`config.mk`:
```
export PLATFORM = asap7
export DESIGN_NAME = mul_seq_stream
export DESIGN_NICKNAME = d
export VERILOG_FILES = /design/src/rtl/mul_seq_pkg.sv /design/src/rtl/mul_seq_lanes.sv /design/src/rtl/mul_seq_stream.sv
export SDC_FILE = /design/constraint.sdc
export NUM_CORES = 1
export LEC_CHECK = 0
export BUFFER_PORTS_ARGS = -buffer_cell BUFx2_ASAP7_75t_R
export CAP_MARGIN = 15
export CORE_UTILIZATION = 42
export CORNER = WC
export CTS_BUF_LIST = BUFx2_ASAP7_75t_R
export DETAILED_ROUTE_END_ITERATION = 6
export HOLD_SLACK_MARGIN = 2.0
export PLACE_DENSITY = 0.72
export REMOVE_ABC_BUFFERS = 1
export SLEW_MARGIN = 20
export SYNTH_ARGS = -nofsm -noshare
export SYNTH_HDL_FRONTEND = slang
export SYNTH_SLANG_ARGS = --single-unit
```
`constraint.sdc`:
```
# times in ps, capacitances in fF
create_clock -name clk -period 1110 [get_ports clk]
set_input_delay 55.5 -clock clk [delete_from_list [all_inputs] [get_ports clk]]
set_output_delay 55.5 -clock clk [all_outputs]
set_load 2 [all_outputs]
```
`src/rtl/mul_seq_pkg.sv`:
```
// mul_seq_pkg
// Shared types and helpers for the streaming multiplier-sequence generator.
//   state_e      : FSM states (IDLE waits for a request, RUN emits beats)
//   clamp_len    : maps a requested length onto 1..seq_len (0 or too large -> seq_len)
//   lane_keep    : keep-mask helper, one bit per lane of a beat
//   beat_is_last : true when a beat holds the final element of the burst
package mul_seq_pkg;

  typedef enum logic {
    IDLE = 1'b0,
    RUN  = 1'b1
  } state_e;

  function automatic int clamp_len(input int cnt, input int seq_len);
    return ((cnt == 0) || (cnt > seq_len)) ? seq_len : cnt;
  endfunction

  // Element index of lane 'lane' in beat 'beat' is beat*lanes + lane (0-based).
  function automatic logic lane_keep(input int beat, input int lane,
                                     input int lanes, input int n);
    return ((beat * lanes) + lane) < n;
  endfunction

  function automatic logic beat_is_last(input int beat, input int lanes,
                                        input int n);
    return ((beat + 1) * lanes) >= n;
  endfunction

endpackage

```
`src/rtl/mul_seq_lanes.sv`:
```
// mul_seq_lanes
// Combinational per-lane offsets X*1 .. X*LANES without a multiplier.
//   x        : operand, already sign/zero-extended to DATA_W
//   lane_off : lane j carries X*(j+1), modulo 2^DATA_W
module mul_seq_lanes
  import mul_seq_pkg::*;
#(
  parameter int DATA_W = 14,
  parameter int LANES  = 4
) (
  input  logic [DATA_W-1:0]             x,
  output logic [LANES-1:0][DATA_W-1:0]  lane_off
);

  // Multiples that are powers of two come straight from a shift; every other
  // lane reuses its neighbour and adds one more X, so the adder chain is
  // never longer than the gap between consecutive powers of two.
  for (genvar j = 0; j < LANES; j++) begin : g_lane
    logic [DATA_W-1:0] val;
    if (((j + 1) & j) == 0) begin : g_pow2
      assign val = x << $clog2(j + 1);
    end else begin : g_inc
      assign val = g_lane[j-1].val + x;
    end
    assign lane_off[j] = val;
  end

endmodule

```
`src/rtl/mul_seq_stream.sv`:
```
// mul_seq_stream
// Accepts operand X and length N, then streams X*1 .. X*N as LANES-wide beats.
// Ports:
//   clk, rst        : clock, synchronous active-high reset
//   InValid/InReady : request handshake carrying DataIn (X) and SeqCnt (N)
//   OutValid/OutReady : beat handshake
//   DataOut         : LANES elements, lane j = X*(OutBeat*LANES + j + 1)
//   OutKeep         : per-lane valid mask, dropped lanes drive zero
//   OutLast         : final beat of the burst
//   OutBeat         : beat index within the burst
module mul_seq_stream
  import mul_seq_pkg::*;
#(
  parameter int  DATA_IN_W  = 8,
  parameter int  SEQ_LEN    = 32,
  parameter int  LANES      = 4,
  parameter bit  SIGNED     = 1'b0,
  parameter int  CNT_W      = $clog2(SEQ_LEN + 1),
  parameter int  DATA_OUT_W = DATA_IN_W + $clog2(SEQ_LEN + 1),
  localparam int BEAT_W     = ((SEQ_LEN / LANES) > 1) ? $clog2(SEQ_LEN / LANES) : 1
) (
  input  logic                          clk,
  input  logic                          rst,
  input  logic                          InValid,
  output logic                          InReady,
  input  logic [DATA_IN_W-1:0]          DataIn,
  input  logic [CNT_W-1:0]              SeqCnt,
  output logic                          OutValid,
  input  logic                          OutReady,
  output logic [LANES*DATA_OUT_W-1:0]   DataOut,
  output logic [LANES-1:0]              OutKeep,
  output logic                          OutLast,
  output logic [BEAT_W-1:0]             OutBeat
);

  localparam int EXT_W = DATA_OUT_W - DATA_IN_W;

  state_e                              state_q, state_d;
  logic [DATA_OUT_W-1:0]               acc_q, acc_d;
  logic [BEAT_W-1:0]                   beat_q, beat_d;
  logic [CNT_W-1:0]                    n_q, n_d;
  logic [LANES-1:0][DATA_OUT_W-1:0]    off_q, off_d;
  logic [LANES-1:0][DATA_OUT_W-1:0]    lane_prod;
  logic [DATA_OUT_W-1:0]               x_ext;
  logic                                last_beat;
  logic                                accept;

  assign x_ext = SIGNED ? {{EXT_W{DataIn[DATA_IN_W-1]}}, DataIn}
                        : {{EXT_W{1'b0}}, DataIn};

  mul_seq_lanes #(
    .DATA_W (DATA_OUT_W),
    .LANES  (LANES)
  ) u_lanes (
    .x        (x_ext),
    .lane_off (lane_prod)
  );

  assign last_beat = beat_is_last(int'(beat_q), LANES, int'(n_q));

  always_ff @(posedge clk) begin
    if (rst) begin
      state_q <= IDLE;
      acc_q   <= '0;
      beat_q  <= '0;
      n_q     <= '0;
      off_q   <= '0;
    end else begin
      state_q <= state_d;
      acc_q   <= acc_d;
      beat_q  <= beat_d;
      n_q     <= n_d;
      off_q   <= off_d;
    end
  end

  // Outputs are decoded purely from registered state, so a stalled beat stays
  // stable. A request accepted on the last-beat handshake overrides the
  // return to IDLE and reloads everything, so the next burst follows with no
  // bubble.
  always_comb begin
    state_d  = state_q;
    acc_d    = acc_q;
    beat_d   = beat_q;
    n_d      = n_q;
    off_d    = off_q;
    InReady  = 1'b0;
    OutValid = 1'b0;
    OutLast  = 1'b0;
    OutKeep  = '0;
    OutBeat  = '0;
    DataOut  = '0;
    accept   = 1'b0;

    case (state_q)
      IDLE: begin
        InReady = 1'b1;
      end
      RUN: begin
        OutValid = 1'b1;
        OutLast  = last_beat;
        OutBeat  = beat_q;
        for (int j = 0; j < LANES; j++) begin
          OutKeep[j] = lane_keep(int'(beat_q), j, LANES, int'(n_q));
          if (OutKeep[j]) begin
            DataOut[j*DATA_OUT_W +: DATA_OUT_W] = acc_q + off_q[j];
          end
        end
        if (OutReady) begin
          if (last_beat) begin
            InReady = 1'b1;
            state_d = IDLE;
          end else begin
            // The top lane is X*LANES, exactly the stride between beats.
            acc_d  = acc_q + off_q[LANES-1];
            beat_d = beat_q + BEAT_W'(1);
          end
        end
      end
      default: begin
        state_d = IDLE;
      end
    endcase

    accept = InValid && InReady;
    if (accept) begin
      state_d = RUN;
      acc_d   = '0;
      beat_d  = '0;
      n_d     = CNT_W'(clamp_len(int'(SeqCnt), SEQ_LEN));
      off_d   = lane_prod;
    end
  end

endmodule

```
==> results.sh, run 1 <==
export IMPL_worstSetupPathType="reg2out"
export IMPL_synth_seq_cells=39
export IMPL_cts_hold_buf=4
export IMPL_cts_buffers=5
export IMPL_synth_ff_type="DFFHQNx1"
export IMPL_seq_area_frac_synth=0.1873
export IMPL_drt_wirelength_per_cell_um=1.888
export IMPL_die_y_um=14.02
export IMPL_via_per_inst=6.929
export IMPL_outcome="complete, no violations"
export IMPL_h_tree_depth=2
export IMPL_fmax_ghz=1.221
export IMPL_clkLatencyLatePin_ps=82
export IMPL_drtIter0Drc=85
export IMPL_setup_tns_ps=0
export IMPL_grt_busiest_layer="M2"
export IMPL_layout_common_cells="95 x BUFx2, 42 x INVx1, 40 x AND2x2"
export IMPL_hold_path_class="in2reg"
export IMPL_core_area_um2=142.4
export IMPL_remaining_drc_errors=0
export IMPL_io_pins=84
export IMPL_antenna_cells=0
export IMPL_maxSlewViolCount=0
export IMPL_p_leak_nw=929.5
export IMPL_layout_commonest_cell="BUFx2"
export IMPL_crit_required_ps=1055
export IMPL_m3_usage=0.1538
export IMPL_end_kind="primary output"
export IMPL_hold_violations=0
export IMPL_grtUsageTotal=0.07277
export IMPL_die_area_um2=196.6
export IMPL_fin_crit_ps=819.0
export IMPL_post_cts_setup_buffers=0
export IMPL_fin_cells=633
export IMPL_cts_tree="built"
export IMPL_cts_buffer_depth=2
export IMPL_portBuffers=80
export IMPL_grt_ovfl_total=0
export IMPL_cts_resized=0
export IMPL_syn_cell_area_um2=60.71
export IMPL_synth_area_leader_cell="DFFHQNx1"
export IMPL_grt_max_degree=23
export IMPL_layout_nets=568
export IMPL_reg2reg_depth=9
export IMPL_p_total_w=0.00008072
export IMPL_routed_wl_um=1195
export IMPL_arrival_ps=764
export IMPL_use_m4=0.02460
export IMPL_drive_above_1_share=0.5266
export IMPL_synthTopCellsByArea="DFFHQNx1 19%, XNOR2x2 10%, XOR2x2 6.9%, BUFx2 6.2%, AND2x2 5.8%"
export IMPL_place_inst=617
export IMPL_place_congestion=0.5404
export IMPL_ant_nets=0
export IMPL_ys_types=40
export IMPL_synth_top_area_share=0.1873
export IMPL_yosysWarnings=1
export IMPL_worstPathMaxFanout=12
export IMPL_synth_area_per_cell_um2=0.1217
export IMPL_fin_util=0.4675
export IMPL_hold_depth=2
export IMPL_syn_to_final_growth_pct=9.678
export IMPL_min_period_over_period=0.7378
export IMPL_slew_headroom=0.2594
export IMPL_cts_clk_slew_worst_paths_ps=56
export IMPL_drv_cap=0
export IMPL_grt_pass1_wl_um=1895
export IMPL_vias=4386
export IMPL_power_density_nw_per_um2=1212
export IMPL_die_x_um=14.02
export IMPL_firstDrtPassIters=3
export IMPL_start_util=0.4263
export IMPL_rsz0062_at_grt="false"
export IMPL_async_flop_share=0
export IMPL_skew_ps=7.720
export IMPL_ctsRootBufferMaster="BUFx2"
export IMPL_tightestPinTransition_ps=237.0
export IMPL_dpl_hpwl_um=965.3
export IMPL_grt_m2_usage=0.1563
export IMPL_cp_start_kind="flop"
export IMPL_max_vdd_ir_drop_mv=0.3817
export IMPL_syn_inst=499
export IMPL_setup_violations=0
export IMPL_clock_sinks=39
export IMPL_grt_pass1_vias=4114
export IMPL_rows=44
## through the flow
| stage | hold slack, ps | area [um2] | worst slack (ps) |
|---|---|---|---|
| floorplan | 46.82 | 56.45 | 438.3 |
| global placement | 94.29 | 65.07 | 393.9 |
| detailed placement | 94.05 | 65.33 | 389.6 |
| CTS | 2.289 | 66.18 | 286.4 |
| global route | 6.416 | 66.59 | 258.3 |
| finish | 13.22 | 66.59 | 291.0 |
## area by class of cell
cell class	count	area, um2
flip-flops and latches	39	11.37
repair buffers	93	7.013
clock inverters	2	0.1166
fillers	732	75.83
clock buffers	6	0.4374
well taps	88	2.566
tie cells	3	0.1312
inverters	44	1.954
multi-input cells	358	43.00
## state kept, by name, indices dropped and copies added, names as in the netlist
| name | cells |
|---|---|
| acc_q | 12 |
| off_q | 17 |
| beat_q | 3 |
| state_q | 1 |
| n_q | 6 |
## kinds of logic after synthesis
| kind of cell | synth area share |
|---|---|
| and+or+nand+nor | 0.2193 |
| AOI/OAI and AO/OA | 0.2474 |
| adders and majority gates | 0.06988 |
| xor gates and xnor gates | 0.1717 |
| buffers and inverters | 0.1037 |
| DFF | 0.1873 |
| other | 0.0007205 |
## synthesized netlist by cell type, drive strengths merged, types with 5 or more instances
master,count
NAND2,14
OR2,16
DFFHQN,39
AO21,19
OA21,10
OAI22,5
FA,6
INV,44
AOI21,6
BUF,57
XNOR2,39
AND2,40
AO22,14
NOR2,24
OR3,14
OAI21,14
AO32,7
OA211,14
XOR2,26
MAJ,23
AO221,6
AND3,28
## worst max-delay path, stage by stage (launching register included)
cell and delay [ps]:
DFFHQNx1 149, OR2x2 59, FAx1 59, FAx1 65
MAJx2 57, MAJx2 48, MAJx2 45, MAJx2 47
MAJx2 48, OR3x1 46, AND3x1 25, BUFx2 32
## worst paths after layout
kind	startpoint	endpoint	slack, ps
max	acc_q[2]$_SDFFE_PP0P_	DataOut[41]	291
max reg2reg	acc_q[3]$_SDFFE_PP0P_	acc_q[12]$_SDFFE_PP0P_	498
min	DataIn[7]	off_q[51]$_SDFFE_PP0P_	13
min reg2reg	off_q[30]$_SDFFE_PP0P_	off_q[30]$_SDFFE_PP0P_	94
## power breakdown
group	internal (W)	leakage (nW)	switching, W	total (W)
logic	0.0000133	819	0.0000125	0.0000266
registers	0.0000349	103	0.00000368	0.0000387
clock network	0.00000467	7.07	0.0000108	0.0000155
total	0.0000528	930	0.0000269	0.0000807
## layer usage
metal | share of wire | vias to the layer above | wire (um)
M2 | 0.38 | 2384 | 457
M4 | 0.082 | 39 | 98
M3 | 0.51 | 198 | 608
M7 | 0 | - | 0
M1 | - | 1765 | -
M5 | 0.025 | 0 | 30
M6 | 0 | 0 | 0
No activity file was read; power rests on OpenSTA's default activity.
==> run 2, diff against run 1 <==
==> constraint.sdc (replaced) <==
# times in ps, capacitances in fF
create_clock -name clk -period 830 [get_ports clk]
set_input_delay 41.5 -clock clk [delete_from_list [all_inputs] [get_ports clk]]
set_output_delay 41.5 -clock clk [all_outputs]
set_load 2 [all_outputs]
==> results.sh, run 2 (synthesis results as in run 1) <==
export IMPL_p_int_w=0.00007118
export IMPL_hold_depth=2
export IMPL_cts_tree="built"
export IMPL_hold_path_class="in2reg"
export IMPL_io_pins=84
export IMPL_drt_wirelength_per_cell_um=1.904
export IMPL_place_congestion=0.5533
export IMPL_die_area_um2=196.6
export IMPL_cts_clk_slew_worst_paths_ps=56
export IMPL_clock_sinks=39
export IMPL_outcome="complete, no violations"
export IMPL_power_density_nw_per_um2=1615
export IMPL_layout_common_cells="109 x BUFx2, 42 x INVx1, 40 x AND2x2"
export IMPL_die_x_um=14.02
export IMPL_grt_max_degree=23
export IMPL_dpl_hpwl_um=982.7
export IMPL_setup_tns_ps=0
export IMPL_top_regs="off_q: 17 flops, acc_q: 12 flops, n_q: 6 flops"
export IMPL_swShare=0.3371
export IMPL_slew_headroom=0.2708
export IMPL_p_leak_nw=937.7
export IMPL_cts_resized=0
export IMPL_post_dp_cell_area_um2=65.62
export IMPL_rows=44
export IMPL_end_kind="primary output"
export IMPL_reg2reg_depth=9
export IMPL_seqPwrFrac=0.475
export IMPL_grt_ovfl_total=0
export IMPL_hold_violations=0
export IMPL_start_util=0.4263
export IMPL_cp_start_kind="flop"
export IMPL_maxSlewViolCount=0
export IMPL_portBuffers=80
export IMPL_tightestPinTransition_ps=233.3
export IMPL_min_period_over_period=0.9142
export IMPL_arrival_ps=717
export IMPL_rsz0062_at_grt="false"
export IMPL_die_y_um=14.02
export IMPL_clkPwrFrac=0.197
export IMPL_fin_area_um2=67.37
export IMPL_firstDrtPassIters=4
export IMPL_reg2reg_to="acc_q[12]$_SDFFE_PP0P_"
export IMPL_vias=4508
export IMPL_min_to="off_q[45]$_SDFFE_PP0P_"
export IMPL_largest_register_ffs=17
export IMPL_drive_above_1_share=0.5368
export IMPL_layout_nets=580
export IMPL_fin_crit_ps=758.8
export IMPL_fmax_ghz=1.318
export IMPL_p_switching_w=0.00003667
export IMPL_ant_nets=0
export IMPL_setup_violations=0
export IMPL_drtIter0Drc=75
export IMPL_syn_to_final_growth_pct=10.98
export IMPL_via_per_inst=6.989
export IMPL_min_from="DataIn[1]"
export IMPL_max_vdd_ir_drop_mv=0.7186
export IMPL_remaining_drc_errors=0
export IMPL_grtUsageTotal=0.07534
export IMPL_worstPathMaxFanout=8
export IMPL_h_tree_depth=2
export IMPL_core_area_um2=142.4
export IMPL_skew_ps=8.876
export IMPL_regMostFlops="off_q"
export IMPL_worstSetupPathType="reg2out"
export IMPL_reg2reg_from="acc_q[3]$_SDFFE_PP0P_"
export IMPL_clkLatencyLatePin_ps=84
export IMPL_grt_pass1_vias=4223
export IMPL_antenna_cells=0
export IMPL_drv_cap=0
export IMPL_ctsRootBufferMaster="BUFx2"
export IMPL_routed_wl_um=1228
export IMPL_combPwrFrac=0.328
export IMPL_crit_required_ps=789
export IMPL_cts_buffer_depth=2
export IMPL_rrSetupSlack_ps=215
export IMPL_layout_commonest_cell="BUFx2"
export IMPL_cts_buffers=5
export IMPL_grt_pass1_wl_um=1969
run 2: changes by cell type in the layout (fill, tap and decap cells not counted), sizes merged:
cell and change:
BUF +12
run 2: layout make-up:
class	instances	area, um2
clock buffers	6	0.4374
clock inverters	2	0.1458
fillers	755	75.04
inverters	44	1.954
multi-input cells	358	43.00
flip-flops and latches	39	11.37
well taps	88	2.566
tie cells	3	0.1312
repair buffers	105	7.771
run 2: routing by layer:
| metal | wire length (um) | global-route usage | vias to the layer above | part of all wire |
|---|---|---|---|---|
| M4 | 108 | 0.02460 | 39 | 0.088 |
| M6 | 0 | 0 | 0 | 0 |
| M5 | 30 | 0.01528 | 0 | 0.024 |
| M1 | - | - | 1789 | - |
| M2 | 453 | 0.1582 | 2466 | 0.37 |
| M7 | 0 | 0 | - | 0 |
| M3 | 636 | 0.1638 | 214 | 0.52 |
run 2: power by group through the flow:
| stage | sequential (W) | clock [W] | combinational, W |
|---|---|---|---|
| 2_1_floorplan | 0.0000530 | 0 | 0.0000272 |
| 3_3_place_gp | 0.0000535 | 0 | 0.0000343 |
| 3_5_place_dp | 0.0000536 | 0 | 0.0000348 |
| 4_1_cts | 0.0000517 | 0.0000215 | 0.0000356 |
| 5_1_grt | 0.0000521 | 0.0000230 | 0.0000375 |
| 6_report | 0.0000517 | 0.0000214 | 0.0000357 |
run 2: what timing repair did:
action,CTS,global route
hold endpoints to repair,15,7
setup buffers,0,0
hold buffers,12,4
run 2: how the worst max path moves through the flow:
stage / from / end / slack (ps) / depth (start not counted)
6_report: acc_q[3]$_SDFFE_PP0P_ / DataOut[54] / 71 / 10
4_1_cts: acc_q[3]$_SDFFE_PP0P_ / DataOut[54] / 70 / 10
5_1_grt: acc_q[3]$_SDFFE_PP0P_ / DataOut[54] / 40 / 10
2_1_floorplan: acc_q[2]$_SDFFE_PP0P_ / DataOut[41] / 172 / 10
3_5_place_dp: acc_q[3]$_SDFFE_PP0P_ / DataOut[54] / 172 / 10
3_3_place_gp: acc_q[3]$_SDFFE_PP0P_ / DataOut[54] / 181 / 10
run 2: stage by stage:
step,std cells,worst slack (ps),hold slack [ps],util,power (W)
5_1_grt,645,40.13,2.490,0.4731,0.0001127
3_3_place_gp,619,181.4,80.18,0.4589,0.00008782
2_1_floorplan,444,172.3,32.82,-,0.00008017
3_5_place_dp,621,172.3,79.56,0.4608,0.00008832
4_1_cts,641,69.58,3.630,0.4710,0.0001089
6_report,645,71.22,9.894,0.4731,0.0001088
run 2: critical path, stage by stage (launching register included):
cell,delay (ps)
DFFHQNx1,135
INVx1,71
FAx1,68
OAI21x1,38
AO221x1,54
AO222x2,66
NAND2x1,49
OR3x1,46
XOR2x2,43
AND2x2,30
BUFx2,33
==> run 3, diff against run 2 <==
--- a/config.mk
+++ b/config.mk
@@ -12,7 +12,6 @@
 export CTS_BUF_LIST = BUFx2_ASAP7_75t_R
 export DETAILED_ROUTE_END_ITERATION = 6
 export HOLD_SLACK_MARGIN = 2.0
-export PLACE_DENSITY = 0.72
 export REMOVE_ABC_BUFFERS = 1
 export SLEW_MARGIN = 20
 export SYNTH_ARGS = -nofsm -noshare
==> results.sh, run 3 (synthesis results as in run 1) <==
export IMPL_clock_sinks=39
export IMPL_cts_clk_slew_worst_paths_ps=57
export IMPL_cts_buffer_depth=2
export IMPL_max_vdd_ir_drop_mv=0.5054
export IMPL_setup_tns_ps=0
export IMPL_worstSetupPathType="reg2out"
export IMPL_p_total_w=0.0001097
export IMPL_via_per_inst=6.917
export IMPL_p_leak_nw=938.4
export IMPL_cts_tree="built"
export IMPL_cts_hold_buf=13
export IMPL_drt_wirelength_per_cell_um=1.955
export IMPL_core_area_um2=142.4
export IMPL_critPathTopFamily="compound AO/OA/AOI/OAI gates"
export IMPL_grt_max_degree=23
export IMPL_min_period_over_period=0.9138
export IMPL_fillers=772
export IMPL_crit_chain="INVx1 -> FAx1 -> OAI21x1 -> AO221x1 -> AO222x2 -> NAND2x1 -> OR3x1 -> XOR2x2 -> AND2x2 -> BUFx2"
export IMPL_m4_length_um=91
export IMPL_hold_path_class="in2reg"
export IMPL_top_regs="off_q: 17 flops, acc_q: 12 flops, n_q: 6 flops"
export IMPL_max_stage_delay_ps=136
export IMPL_firstDrtPassIters=4
export IMPL_h_tree_depth=2
export IMPL_slew_headroom=0.2694
export IMPL_critical_path_startpoint="acc_q[3]$_SDFFE_PP0P_"
export IMPL_outcome="complete, no violations"
export IMPL_end_kind="primary output"
export IMPL_multi_input_area_um2=43.00
export IMPL_reg2reg_depth=9
export IMPL_ctsRootBufferMaster="BUFx2"
export IMPL_fin_cells=647
export IMPL_drv_cap=0
export IMPL_syn_to_final_growth_pct=11.17
export IMPL_portBuffers=80
export IMPL_grt_ovfl_total=0
export IMPL_cp_start_kind="flop"
export IMPL_cts_resized=0
export IMPL_arrival_ps=717
export IMPL_post_dp_cell_area_um2=65.51
export IMPL_reg2reg_to="acc_q[12]$_SDFFE_PP0P_"
export IMPL_p_int_w=0.00007136
export IMPL_fin_area_um2=67.49
export IMPL_layout_commonest_cell="BUFx2"
export IMPL_die_x_um=14.02
export IMPL_die_area_um2=196.6
export IMPL_critPathSlowestCell="DFFHQNx1"
export IMPL_crit_required_ps=789
export IMPL_post_cts_setup_buffers=0
export IMPL_rrSetupSlack_ps=219
export IMPL_rsz0062_at_grt="false"
export IMPL_clkPwrFrac=0.199
export IMPL_antenna_cells=0
export IMPL_swShare=0.3412
export IMPL_skew_ps=9.223
export IMPL_place_inst=621
export IMPL_setup_violations=0
export IMPL_seqPwrFrac=0.468
export IMPL_power_density_nw_per_um2=1626
export IMPL_routed_wl_um=1265
export IMPL_vias=4475
export IMPL_layout_common_cells="111 x BUFx2, 42 x INVx1, 40 x AND2x2"
export IMPL_p_switching_w=0.00003744
export IMPL_rows=44
export IMPL_tightestPinTransition_ps=233.8
export IMPL_drive_above_1_share=0.5385
export IMPL_grtUsageTotal=0.07773
export IMPL_clkLatencyLatePin_ps=83
export IMPL_regMostFlops="off_q"
export IMPL_maxSlewViolCount=0
export IMPL_grt_pass1_vias=4160
export IMPL_reg2reg_from="acc_q[3]$_SDFFE_PP0P_"
export IMPL_setup_ws_ps=71.59
export IMPL_worstPathMaxFanout=8
export IMPL_combPwrFrac=0.333
export IMPL_start_util=0.4263
export IMPL_drtIter0Drc=101
export IMPL_ant_nets=0
export IMPL_cts_buffers=5
export IMPL_wl_m2_um=516
export IMPL_hold_depth=2
export IMPL_io_pins=84
export IMPL_regArea_um2=11.37
export IMPL_min_to="off_q[45]$_SDFFE_PP0P_"
export IMPL_fin_crit_ps=758.4
export IMPL_die_y_um=14.02
export IMPL_fmax_ghz=1.319
export IMPL_remaining_drc_errors=0
export IMPL_route_m3_wl_um=629
export IMPL_largest_register_ffs=17
export IMPL_dpl_hpwl_um=1005
export IMPL_min_from="DataIn[1]"
export IMPL_post_place_ws_ps=174.7
export IMPL_place_congestion=0.5312
export IMPL_grt_pass1_wl_um=2002
export IMPL_hold_violations=0
export IMPL_layout_nets=582
export IMPL_critPathBufInv=2
## run 3: metrics by stage
step                hold WS, ps    util
CTS                       2.955  0.4707
finish                    8.636  0.4739
global placement          80.16  0.4600
global route              2.620  0.4739
floorplan                 32.82       -
detailed placement        79.56  0.4600
## run 3: area by class of cell
class,count,share of cell area
clock buffers,6,0.006481
tie cells,3,0.001944
well taps,88,0.03802
flip-flops and latches,39,0.1685
inverters,44,0.02895
multi-input cells,358,0.6371
clock inverters,2,0.002160
repair buffers,107,0.1169
## run 3: power by group through the flow
stage	Combinational (W)	Clock, W	Sequential, W
floorplan	0.0000272	0	0.0000530
global placement	0.0000353	0	0.0000534
detailed placement	0.0000355	0	0.0000534
CTS	0.0000363	0.0000221	0.0000516
global route	0.0000383	0.0000235	0.0000518
finish	0.0000365	0.0000218	0.0000514
## run 3: layer usage
| layer | global-route usage | part of all wire |
|---|---|---|
| M2 | 0.1763 | 0.41 |
| M3 | 0.1613 | 0.50 |
| M4 | 0.02196 | 0.072 |
| M5 | 0.01486 | 0.021 |
| M6 | 0 | 0 |
| M7 | 0 | 0 |
## run 3: how the worst max path moves through the flow
| stage | end | slack [ps] | cells past startpoint |
|---|---|---|---|
| final | DataOut[54] | 72 | 10 |
| after global routing | DataOut[54] | 43 | 10 |
| after floorplan | DataOut[41] | 172 | 10 |
| after detailed placement | DataOut[54] | 175 | 10 |
| after CTS | DataOut[54] | 72 | 10 |
| after global placement | DataOut[54] | 181 | 10 |
